`src/rtl/muldiv_pkg.sv`:
```
// rtl/muldiv_pkg.sv - shared encodings for the iterative multiply/divide unit
package muldiv_pkg;

  localparam int DATA_W_DEF = 32;

  localparam logic [2:0] OP_MULT  = 3'b000;
  localparam logic [2:0] OP_MULTU = 3'b001;
  localparam logic [2:0] OP_DIV   = 3'b010;
  localparam logic [2:0] OP_DIVU  = 3'b011;
  localparam logic [2:0] OP_MTHI  = 3'b100;
  localparam logic [2:0] OP_MTLO  = 3'b101;

  localparam logic [1:0] ST_IDLE = 2'd0;
  localparam logic [1:0] ST_RUN  = 2'd1;
  localparam logic [1:0] ST_FIN  = 2'd2;

  typedef enum logic {
    MODE_MUL = 1'b0,
    MODE_DIV = 1'b1
  } iterMode_t;

  function automatic logic isMulDiv(input logic [2:0] op);
    return (op[2] == 1'b0);
  endfunction

  // MULT and DIV are the even encodings of the multi-cycle group
  function automatic logic isSignedOp(input logic [2:0] op);
    return (op[0] == 1'b0);
  endfunction

endpackage

```
`src/rtl/muldiv_iter.sv`:
```
// rtl/muldiv_iter.sv - radix-2 shift-add multiply / restoring divide datapath
module muldiv_iter
  import muldiv_pkg::*;
#(
  parameter int DATA_W = DATA_W_DEF
) (
  input  logic              Clk,
  input  logic              Rst,
  input  logic              Load,
  input  iterMode_t         LoadMode,
  input  logic              Step,
  input  logic [DATA_W-1:0] OpA,
  input  logic [DATA_W-1:0] OpB,
  output logic [DATA_W-1:0] ResHi,
  output logic [DATA_W-1:0] ResLo
);

  iterMode_t         modeQ;
  logic [DATA_W:0]   partHi;
  logic [DATA_W-1:0] partLo;
  logic [DATA_W-1:0] operand;

  logic [DATA_W:0]   addSum;
  logic [DATA_W+1:0] shifted;
  logic [DATA_W+1:0] trial;

  // partHi never exceeds DATA_W significant bits, so the adds cannot overflow
  always_comb begin
    addSum  = partHi + (partLo[0] ? {1'b0, operand} : '0);
    shifted = {partHi, partLo[DATA_W-1]};
    trial   = shifted - {2'b00, operand};
  end

  always_ff @(posedge Clk) begin
    if (Rst) begin
      modeQ   <= MODE_MUL;
      partHi  <= '0;
      partLo  <= '0;
      operand <= '0;
    end else if (Load) begin
      modeQ  <= LoadMode;
      partHi <= '0;
      if (LoadMode == MODE_MUL) begin
        partLo  <= OpB;
        operand <= OpA;
      end else begin
        partLo  <= OpA;
        operand <= OpB;
      end
    end else if (Step) begin
      if (modeQ == MODE_MUL) begin
        partHi <= {1'b0, addSum[DATA_W:1]};
        partLo <= {addSum[0], partLo[DATA_W-1:1]};
      end else if (trial[DATA_W+1]) begin
        partHi <= shifted[DATA_W:0];
        partLo <= {partLo[DATA_W-2:0], 1'b0};
      end else begin
        partHi <= trial[DATA_W:0];
        partLo <= {partLo[DATA_W-2:0], 1'b1};
      end
    end
  end

  assign ResHi = partHi[DATA_W-1:0];
  assign ResLo = partLo;

endmodule

```
`src/rtl/muldiv_unit.sv`:
```
// rtl/muldiv_unit.sv - MIPS HI/LO multiply/divide unit: FSM, sign handling, HI/LO registers
module muldiv_unit
  import muldiv_pkg::*;
#(
  parameter int DATA_W = DATA_W_DEF
) (
  input  logic              Clk,
  input  logic              Rst,
  input  logic              Start,
  input  logic [2:0]        Op,
  input  logic [DATA_W-1:0] Rs,
  input  logic [DATA_W-1:0] Rt,
  output logic [DATA_W-1:0] Hi,
  output logic [DATA_W-1:0] Lo,
  output logic              Busy,
  output logic              Done
);

  localparam int CNT_W = $clog2(DATA_W);

  logic [1:0]        state;
  logic [CNT_W-1:0]  cnt;
  logic              finPhase;
  logic              isDiv;
  logic              negA;
  logic              negB;
  logic              divZero;
  logic [DATA_W-1:0] rsRaw;
  logic [DATA_W-1:0] resHi;
  logic [DATA_W-1:0] resLo;

  logic              accept;
  logic              opSigned;
  logic [DATA_W-1:0] magA;
  logic [DATA_W-1:0] magB;
  logic [DATA_W-1:0] iterHi;
  logic [DATA_W-1:0] iterLo;

  logic [2*DATA_W-1:0] product;
  logic [DATA_W-1:0]   quo;
  logic [DATA_W-1:0]   rem;
  logic [DATA_W-1:0]   fixHi;
  logic [DATA_W-1:0]   fixLo;

  always_comb begin
    accept   = (state == ST_IDLE) && Start && isMulDiv(Op);
    opSigned = isSignedOp(Op);
    magA     = (opSigned && Rs[DATA_W-1]) ? -Rs : Rs;
    magB     = (opSigned && Rt[DATA_W-1]) ? -Rt : Rt;
  end

  muldiv_iter #(.DATA_W(DATA_W)) uIter (
    .Clk      (Clk),
    .Rst      (Rst),
    .Load     (accept),
    .LoadMode (Op[1] ? MODE_DIV : MODE_MUL),
    .Step     (state == ST_RUN),
    .OpA      (magA),
    .OpB      (magB),
    .ResHi    (iterHi),
    .ResLo    (iterLo)
  );

  // Sign fix-up is registered in the first FIN cycle so the negators stay off the Hi/Lo path
  always_comb begin
    product = {iterHi, iterLo};
    quo     = (negA ^ negB) ? -iterLo : iterLo;
    rem     = negA ? -iterHi : iterHi;
    fixHi   = '0;
    fixLo   = '0;
    if (!isDiv) begin
      if (negA ^ negB) begin
        {fixHi, fixLo} = -product;
      end else begin
        {fixHi, fixLo} = product;
      end
    end else if (divZero) begin
      fixHi = rsRaw;
      fixLo = '1;
    end else begin
      fixHi = rem;
      fixLo = quo;
    end
  end

  always_ff @(posedge Clk) begin
    if (Rst) begin
      state    <= ST_IDLE;
      cnt      <= '0;
      finPhase <= 1'b0;
      isDiv    <= 1'b0;
      negA     <= 1'b0;
      negB     <= 1'b0;
      divZero  <= 1'b0;
      rsRaw    <= '0;
      resHi    <= '0;
      resLo    <= '0;
      Hi       <= '0;
      Lo       <= '0;
      Done     <= 1'b0;
    end else begin
      Done <= 1'b0;
      case (state)
        ST_IDLE: begin
          if (accept) begin
            isDiv   <= Op[1];
            negA    <= opSigned && Rs[DATA_W-1];
            negB    <= opSigned && Rt[DATA_W-1];
            divZero <= (Rt == '0);
            rsRaw   <= Rs;
            cnt     <= '0;
            state   <= ST_RUN;
          end else if (Start && Op == OP_MTHI) begin
            Hi <= Rs;
          end else if (Start && Op == OP_MTLO) begin
            Lo <= Rs;
          end
        end
        ST_RUN: begin
          cnt <= cnt + CNT_W'(1);
          if (cnt == CNT_W'(DATA_W - 1)) begin
            finPhase <= 1'b0;
            state    <= ST_FIN;
          end
        end
        ST_FIN: begin
          if (!finPhase) begin
            resHi    <= fixHi;
            resLo    <= fixLo;
            finPhase <= 1'b1;
          end else begin
            Hi    <= resHi;
            Lo    <= resLo;
            Done  <= 1'b1;
            state <= ST_IDLE;
          end
        end
        default: state <= ST_IDLE;
      endcase
    end
  end

  assign Busy = (state != ST_IDLE);

endmodule

```
`config.mk`:
```
export PLATFORM = asap7
export DESIGN_NAME = muldiv_unit
export DESIGN_NICKNAME = d
export VERILOG_FILES = /design/src/rtl/muldiv_pkg.sv /design/src/rtl/muldiv_iter.sv /design/src/rtl/muldiv_unit.sv
export SDC_FILE = /design/constraint.sdc
export NUM_CORES = 1
export LEC_CHECK = 0
export ABC_AREA = 1
export BUFFER_PORTS_ARGS = -buffer_cell BUFx2_ASAP7_75t_R
export CELL_PAD_IN_SITES_DETAIL_PLACEMENT = 1
export CELL_PAD_IN_SITES_GLOBAL_PLACEMENT = 1
export CORE_MARGIN = 1
export CORE_UTILIZATION = 53
export CORNER = BC
export CTS_CLUSTER_SIZE = 20
export DETAILED_ROUTE_END_ITERATION = 8
export PLACE_DENSITY = 0.87
export SETUP_SLACK_MARGIN = 10.0
export SLEW_MARGIN = 30
export SYNTH_ARGS = -nofsm -noshare
export SYNTH_HDL_FRONTEND = slang
export SYNTH_SLANG_ARGS = --single-unit
```
`constraint.sdc`:
```
# times in ps, capacitances in fF
create_clock -name Clk -period 750 [get_ports Clk]
set_clock_uncertainty 20 [all_clocks]
set_input_delay 75 -clock Clk [delete_from_list [all_inputs] [get_ports Clk]]
set_output_delay 75 -clock Clk [all_outputs]
set_load 0.5 [all_outputs]
```
==> results.md, run 1 <==
* Status: completed
* Num ports at 136
* Tightest Hold Check Type: in -> reg
* # nets final at 3311
* PortBufs at 135
* RR Startpoint: negA$_SDFFE_PP0P_
* Ant. Diodes at 0
* Initial drt markers at 549
* WHS Endpoint: rsRaw[29]$_SDFFE_PP0P_
* Horiz. Die Dim at 28.41 µm
* WS Path Type: reg -> reg
* Worst skew pair latency at 70 ps
* Core region area at 690.2 µm²
* Hold_sp: Rs[29]
* Die ar. at 807.4 µm²
* Cells after synthesis at 3260
* Max Buffers Root-to-Sink at 3
* Die H at 28.41 µm
* Starting Density at 0.5358
* CTS Buf Count at 18
* Minimum setup slack among reg-to-reg paths at 230 ps
* Worst Path Max Fanout at 34
* Pre-CTS setup slack at 257.0 ps
* Post-synth cell types at 48
* Synth warnings at 1
* Setup Fix Bufs, Post-CTS at 0
* Busiest grt layer: M2
* Seq/Total Area, Yosys at 0.2129
* P&R area growth vs syn at 2.992%
* GRT Util Overall at 0.1621
* WL M3 at 5.461 mm
* Post-CTS resize count at 0
* Most common cell on crit path: AO21x1
* Share of cells above drive strength 1 at 0.2635
* Routability congestion estimate at 0.6818
* Required @ worst endpoint at 783 ps
* Crit path max-delay cell type: DFFHQNx1
* First-pass GRT wire length at 16.19 mm
* Worst reg2reg endpoint: resLo[1]$_SDFFE_PP0P_
* RSZ-0062 raised after global routing: no
* Row Count at 97
* Worst path bufs/invs at 2
* Count leader, synth: INVx1
* Final Non-Filler Cells at 3488
* Startpoint Class: register
* Crit path largest cell delay at 115 ps
* Avg WL per Cell at 3.209 µm
* GR Layer Usage M3 at 0.3348
* CTS Sinks at 270
* CTS Root Cell: BUFx8
* GR Layer Usage M4 at 0.05099
* M2 WL at 3.939 mm
* GR Util M2 at 0.3773
* Synth Register Bits at 270
* Total congestion overflow at 0
* Synthesized area at 369.8 µm²
* Pwr dens at 5186 nW/µm²
* Fillers at 5054
* Via-per-instance ratio at 8.508
* Tmin final at 519.7 ps
* Final setup viols at 0
* Placed cell areas at 371.1 µm²
* FFs w/ async S/R, synth at 0
* Critical path, cell by cell: XOR2x2 -> INVx1 -> BUFx3 -> AO21x1 -> AO21x1 -> AOI221x1
* Final instance area at 380.9 µm²
* Final WS setup at 230.3 ps
* Worst-margin pin slew at 226.5 ps
* Final setup TNS at 0 ps
* Endpoints failing hold at 0
* Final WL at 11.19 mm
* Period utilization at 0.6929
* Synth Flop Type: DFFHQNx1
* Syn Nets at 3332
* Placed cell count at 3450
* Lkg Pwr at 249.4 nW
* Post-layout util at 0.5519
* Reg clk slew, reported paths at 14 ps
* Max Slew Vio Count at 0
* Hold Buf Count CTS at 2
* Via count at 29677
* DRT antenna net count at 0
* Peak supply drop at 2.977 mV
* CP arrival at 553 ps
* DRC at 0
* Relative slew slack at 0.2921
* Largest net degree at the start of global routing at 95
* Fmax at 1924 MHz
* CTS H-tree lvls at 1
* First-pass DRT Iterations at 7
* Clock tree from TritonCTS: built
* Vias in the first global route at 27017
* Synth top area cells: DFFHQNx1, AOI21x1, NAND2x1
* Element type at the critical path end: register
* DP Wirelength at 9.065 mm
* Syn Area/Cell at 0.1134 µm²
* Share of the synthesized area in the top cell type at 0.2129
* CP top delay family: buffers and inverters
* WL M4 at 1.540 mm
* Synth cell count leaders: INVx1, AOI21x1, NAND2x1
* Number of stages on the worst hold path at 2
* Max Cap Violations at 0
* R2R cell count at 6
* Dominant cell type by area after synthesis: DFFHQNx1
-- metrics by stage --
step                hold slack, ps  power [mW]
floorplan                    20.32       1.399
global placement             22.10       1.492
detailed placement           21.99       1.506
CTS                          1.683       1.957
global route                 1.176       2.013
finish                       5.195       1.975
-- layout by cell type, fill, tap and decap left out, types with 3 or more instances in the layout --
| cell | instances |
|---|---|
| INVx1 | 426 |
| AOI21x1 | 326 |
| NAND2x1 | 297 |
| AO21x1 | 280 |
| NOR2x1 | 272 |
| DFFHQNx1 | 269 |
| OA21x2 | 192 |
| OAI21x1 | 192 |
| XOR2x2 | 153 |
| AND2x2 | 140 |
| BUFx2 | 138 |
| AND3x1 | 97 |
| OA211x2 | 80 |
| AO22x1 | 50 |
| NAND3x1 | 34 |
| AOI221x1 | 32 |
| XNOR2x2 | 32 |
| AO221x1 | 30 |
| BUFx16f | 22 |
| INVx2 | 21 |
| AND4x1 | 20 |
| NOR3x1 | 15 |
| NOR2x2 | 14 |
| NAND2x2 | 13 |
| BUFx3 | 12 |
| OR2x2 | 11 |
| OR3x1 | 9 |
| AOI22x1 | 9 |
| OR4x1 | 8 |
| AO32x1 | 6 |
| XOR2x1 | 5 |
| AOI211x1 | 3 |
| AND5x1 | 3 |
| BUFx8 | 3 |
| BUFx6f | 3 |
-- state kept, by name, summed over array words and instances (netlist names) --
| register | count |
|---|---|
| uIter.partHi | 33 |
| isDiv | 1 |
| divZero | 1 |
| Lo | 32 |
| cnt | 5 |
| resHi | 32 |
| uIter.ResLo | 32 |
| state | 2 |
| resLo | 32 |
| Done | 1 |
| uIter.operand | 32 |
| rsRaw | 32 |
| finPhase | 1 |
| negB | 1 |
| Hi | 32 |
| negA | 1 |
-- routing by layer --
layer  part of all wire  vias to the layer above
M7              0.00018                        -
M6             0.000089                        2
M5                0.022                        4
M4                 0.14                      194
M3                 0.49                     2180
M2                 0.35                    16502
M1                    -                    10795
-- how the worst max path moves through the flow --
stage                               endpoint  slack, ps                    startpoint  cells past startpoint
3_3_place_gp           resLo[2]$_SDFFE_PP0P_        265             negA$_SDFFE_PP0P_                      6
4_1_cts                  Lo[29]$_SDFFE_PP0P_        264         state[1]$_SDFFE_PP0P_                      7
2_1_floorplan  uIter.partHi[17]$_SDFFE_PP0P_        430  uIter.partHi[0]$_SDFFE_PP0P_                     13
5_1_grt                  Hi[16]$_SDFFE_PP0P_        234         state[1]$_SDFFE_PP0P_                      8
3_5_place_dp             Hi[17]$_SDFFE_PP0P_        257         state[1]$_SDFFE_PP0P_                      8
6_report               resLo[1]$_SDFFE_PP0P_        230             negA$_SDFFE_PP0P_                      6
-- cell families after synthesis --
| group | after synthesis | share of synthesized area |
|---|---|---|
| AOI/OAI and AO/OA | 1202 | 0.3627 |
| and+or+nand+nor | 943 | 0.2396 |
| buffers and inverters | 650 | 0.09994 |
| DFF | 270 | 0.2129 |
| xor gates and xnor gates | 191 | 0.08307 |
| adders and majority gates | 4 | 0.001814 |
-- where the power goes --
part           switching (mW)  total [mW]  leakage (nW)  internal (mW)
registers              0.0549       0.647          44.2          0.593
logic                   0.499       0.860           198          0.361
clock network           0.211       0.467          6.93          0.256
-- cell type report --
cell class	count	area (µm²)	share of cell area
well taps	243	7.086	0.01860
repair buffers	160	13.81	0.03625
clock inverters	2	0.2479	0.0006508
multi-input cells	2340	254.1	0.6673
clock buffers	24	6.751	0.01772
flip-flops and latches	270	78.75	0.2068
inverters	449	20.09	0.05275
Power figures use the tool's default switching activity.
==> inputs of run 2 (changes only) <==
--- a/config.mk
+++ b/config.mk
@@ -10,11 +10,11 @@
 export CELL_PAD_IN_SITES_DETAIL_PLACEMENT = 1
 export CELL_PAD_IN_SITES_GLOBAL_PLACEMENT = 1
 export CORE_MARGIN = 1
-export CORE_UTILIZATION = 53
+export CORE_UTILIZATION = 45
 export CORNER = BC
 export CTS_CLUSTER_SIZE = 20
 export DETAILED_ROUTE_END_ITERATION = 8
-export PLACE_DENSITY = 0.87
+export PLACE_DENSITY = 0.78
 export SETUP_SLACK_MARGIN = 10.0
 export SLEW_MARGIN = 30
 export SYNTH_ARGS = -nofsm -noshare
==> constraint.sdc (replaced) <==
# times in ps, capacitances in fF
create_clock -name Clk -period 455 [get_ports Clk]
set_clock_uncertainty 20 [all_clocks]
set_input_delay 45.5 -clock Clk [delete_from_list [all_inputs] [get_ports Clk]]
set_output_delay 45.5 -clock Clk [all_outputs]
set_load 0.5 [all_outputs]
==> results.md, run 2 (same netlist as run 1, synthesis figures left out) <==
* DRT antenna net count at 0 (unchanged)
* Tightest Hold Check Type: in -> reg
* Minimum setup slack among reg-to-reg paths at 61 ps (-169 ps)
* Clock tree from TritonCTS: built
* # nets final at 3440 (+3.9%)
* CP Launch Point: uIter.ResLo[0]$_SDFFE_PP0P_
* M2 WL at 4.307 mm (+9.3%)
* GRT Util Overall at 0.1491 (-0.01305)
* Fillers at 5623 (+11%)
* Initial drt markers at 673 (+23%)
* Endpoints failing hold at 0 (unchanged)
* Worst reg2reg endpoint: uIter.partHi[25]$_SDFFE_PP0P_
* Max Slew Vio Count at 0 (unchanged)
* Die ar. at 940.4 µm² (+16%)
* Starting Density at 0.4558 (-0.08005)
* Via count at 30622 (+3.2%)
* Most common cell on crit path: NOR2x1
* DP Wirelength at 9.511 mm (+4.9%)
* Top reg by flops: uIter.partHi
* Vias in the first global route at 27745 (+2.7%)
* Element type at the critical path end: register
* Peak supply drop at 4.207 mV (+41%)
* WL M4 at 1.597 mm (+3.7%)
* Status: completed
* Period utilization at 0.8649 (+0.1720)
* Max Buffers Root-to-Sink at 3 (unchanged)
* CTS Root Cell: BUFx8
* Critical path depth in cells at 14 (+8)
* CP top delay family: simple AND/OR/NAND/NOR gates
* Max Cap Violations at 0 (unchanged)
* Commonest non-fill, non-tap cell in the layout: INVx1
* Fmax at 2541 MHz (+32%)
* Pwr dens at 8393 nW/µm² (+62%)
* Setup Fix Bufs, Post-CTS at 0 (unchanged)
* Lkg Pwr at 255.2 nW (+2.3%)
* Required @ worst endpoint at 493 ps (-290 ps)
* Critical path, cell by cell: BUFx6f -> NOR2x1 -> NOR2x1 -> NOR2x1 -> AND2x2 -> AND2x2 -> INVx1 -> OR2x2 -> OAI21x1 -> NOR2x1 -> OAI21x1 -> AOI21x1 -> NAND2x1 -> AOI21x1
* Num ports at 136 (unchanged)
* DRC at 0 (unchanged)
* PortBufs at 135 (unchanged)
* WS Path Type: reg -> reg
* Horiz. Die Dim at 30.67 µm (+7.9%)
* Worst path bufs/invs at 2 (unchanged)
* R2R cell count at 14 (+8)
* Die H at 30.67 µm (+7.9%)
* Worst skew pair latency at 71 ps (about the same)
* P&R area growth vs syn at 5.374%
* Row Count at 105 (+8.2%)
* CTS Sinks at 270 (unchanged)
* Final setup TNS at 0 ps (unchanged)
* Worst-margin pin slew at 215.2 ps (-11.32 ps)
* RR Startpoint: uIter.ResLo[0]$_SDFFE_PP0P_
* Reg clk slew, reported paths at 14 ps (about the same)
* Avg WL per Cell at 3.280 µm (+2.2%)
* CTS Buf Count at 18 (unchanged)
* Final WL at 11.93 mm (+6.6%)
* Core region area at 811.4 µm² (+18%)
* CP arrival at 432 ps (-121 ps)
* Ant. Diodes at 0 (unchanged)
* Crit path largest cell delay at 68 ps (-47 ps)
* Total congestion overflow at 0 (unchanged)
* Max reg flops at 33 (unchanged)
* Post-layout util at 0.4803 (-0.07159)
* RSZ-0062 raised after global routing: no
* Routability congestion estimate at 0.6434 (-5.6%)
* Via-per-instance ratio at 8.417 (-1.1%)
* Share of cells above drive strength 1 at 0.2919 (+0.02837)
* First-pass DRT Iterations at 6 (-1)
* First-pass GRT wire length at 17.15 mm (+5.9%)
* Crit path max-delay cell type: DFFHQNx1
* Relative slew slack at 0.3275 (+0.03538)
* Hold_sp: Rt[0]
* Crit path to: uIter.partHi[25]$_SDFFE_PP0P_
* Worst Path Max Fanout at 39 (+15%)
* WL M3 at 5.735 mm (+5.0%)
* Startpoint Class: register
* Final setup viols at 0 (unchanged)
* Tmin final at 393.5 ps (-126.2 ps)
* CTS H-tree lvls at 1 (unchanged)
* Commonest non-fill, non-tap cells in the layout: INVx1, AOI21x1, NAND2x1
* Largest net degree at the start of global routing at 95 (unchanged)
run 2: cell types whose count changed in the layout (fill, tap and decap cells not counted):
cell	change
BUFx16f	-6
INVx8	-1
INVx6	+1
INVx3	+2
BUFx10	-2
BUFx6f	+6
BUFx3	+28
BUFx2	+104
BUFx12	-2
run 2: metrics by stage:
stage	area (µm²)	worst slack, ps	power (mW)	cells	hold slack (ps)
2_1_floorplan	369.8	135.5	2.306	3260	20.32
3_3_place_gp	375.3	83.26	2.489	3506	21.87
3_5_place_dp	375.3	79.04	2.503	3506	22.02
4_1_cts	389.6	83.07	3.248	3637	0.1335
5_1_grt	389.7	57.14	3.338	3638	1.198
6_report	389.7	61.47	3.270	3638	3.558
run 2: where the power goes:
group	switching [mW]	total [mW]	leakage (nW)	internal [mW]
registers	0.0761	1.05	44.2	0.976
logic	0.859	1.47	204	0.609
clock network	0.353	0.750	6.58	0.397
total	1.29	3.27	255	1.98
run 2: final cells by class:
cell class,count,area [µm²],area share
Multi-Input combinational cell,2340,254.1,0.6522
Sequential cell,270,78.75,0.2021
Timing Repair Buffer,289,22.31,0.05725
Inverter,449,20.09,0.05156
Tap cell,263,7.669,0.01968
Clock buffer,23,6.357,0.01631
Clock inverter,4,0.3645,0.0009354
run 2: worst reg2reg max path, stage by stage, from the launching register on:
cell      delay [ps]
DFFHQNx1          68
BUFx6f            30
NOR2x1            74
NOR2x1            21
NOR2x1            25
AND2x2            27
AND2x2            19
INVx1             11
OR2x2             19
OAI21x1            8
NOR2x1            14
OAI21x1           12
AOI21x1           11
NAND2x1           15
AOI21x1           10
run 2: worst min path at each step:
stage          cells after the start                     endpoint
6_report                           4  uIter.ResLo[0]$_SDFFE_PP0P_
5_1_grt                            4       rsRaw[12]$_SDFFE_PP0P_
4_1_cts                            4        rsRaw[1]$_SDFFE_PP0P_
3_5_place_dp                       1       resLo[15]$_SDFFE_PP0P_
3_3_place_gp                       1       resLo[18]$_SDFFE_PP0P_
2_1_floorplan                      1        resLo[0]$_SDFFE_PP0P_
run 2: repair_timing:
action,in CTS,in global routing
gates resized for setup,0,0
hold buffers,104,1
setup endpoints to repair,0,0
endpoints found under the hold margin,65,1
run 2: routing by layer:
layer | share of wire | global-route usage | vias up
M1 | - | - | 11054
M2 | 0.36 | 0.3442 | 17309
M3 | 0.48 | 0.3033 | 2086
M4 | 0.13 | 0.05109 | 173
M5 | 0.024 | 0.02425 | 0
M6 | 0 | 0 | 0
M7 | 0 | 0 | -
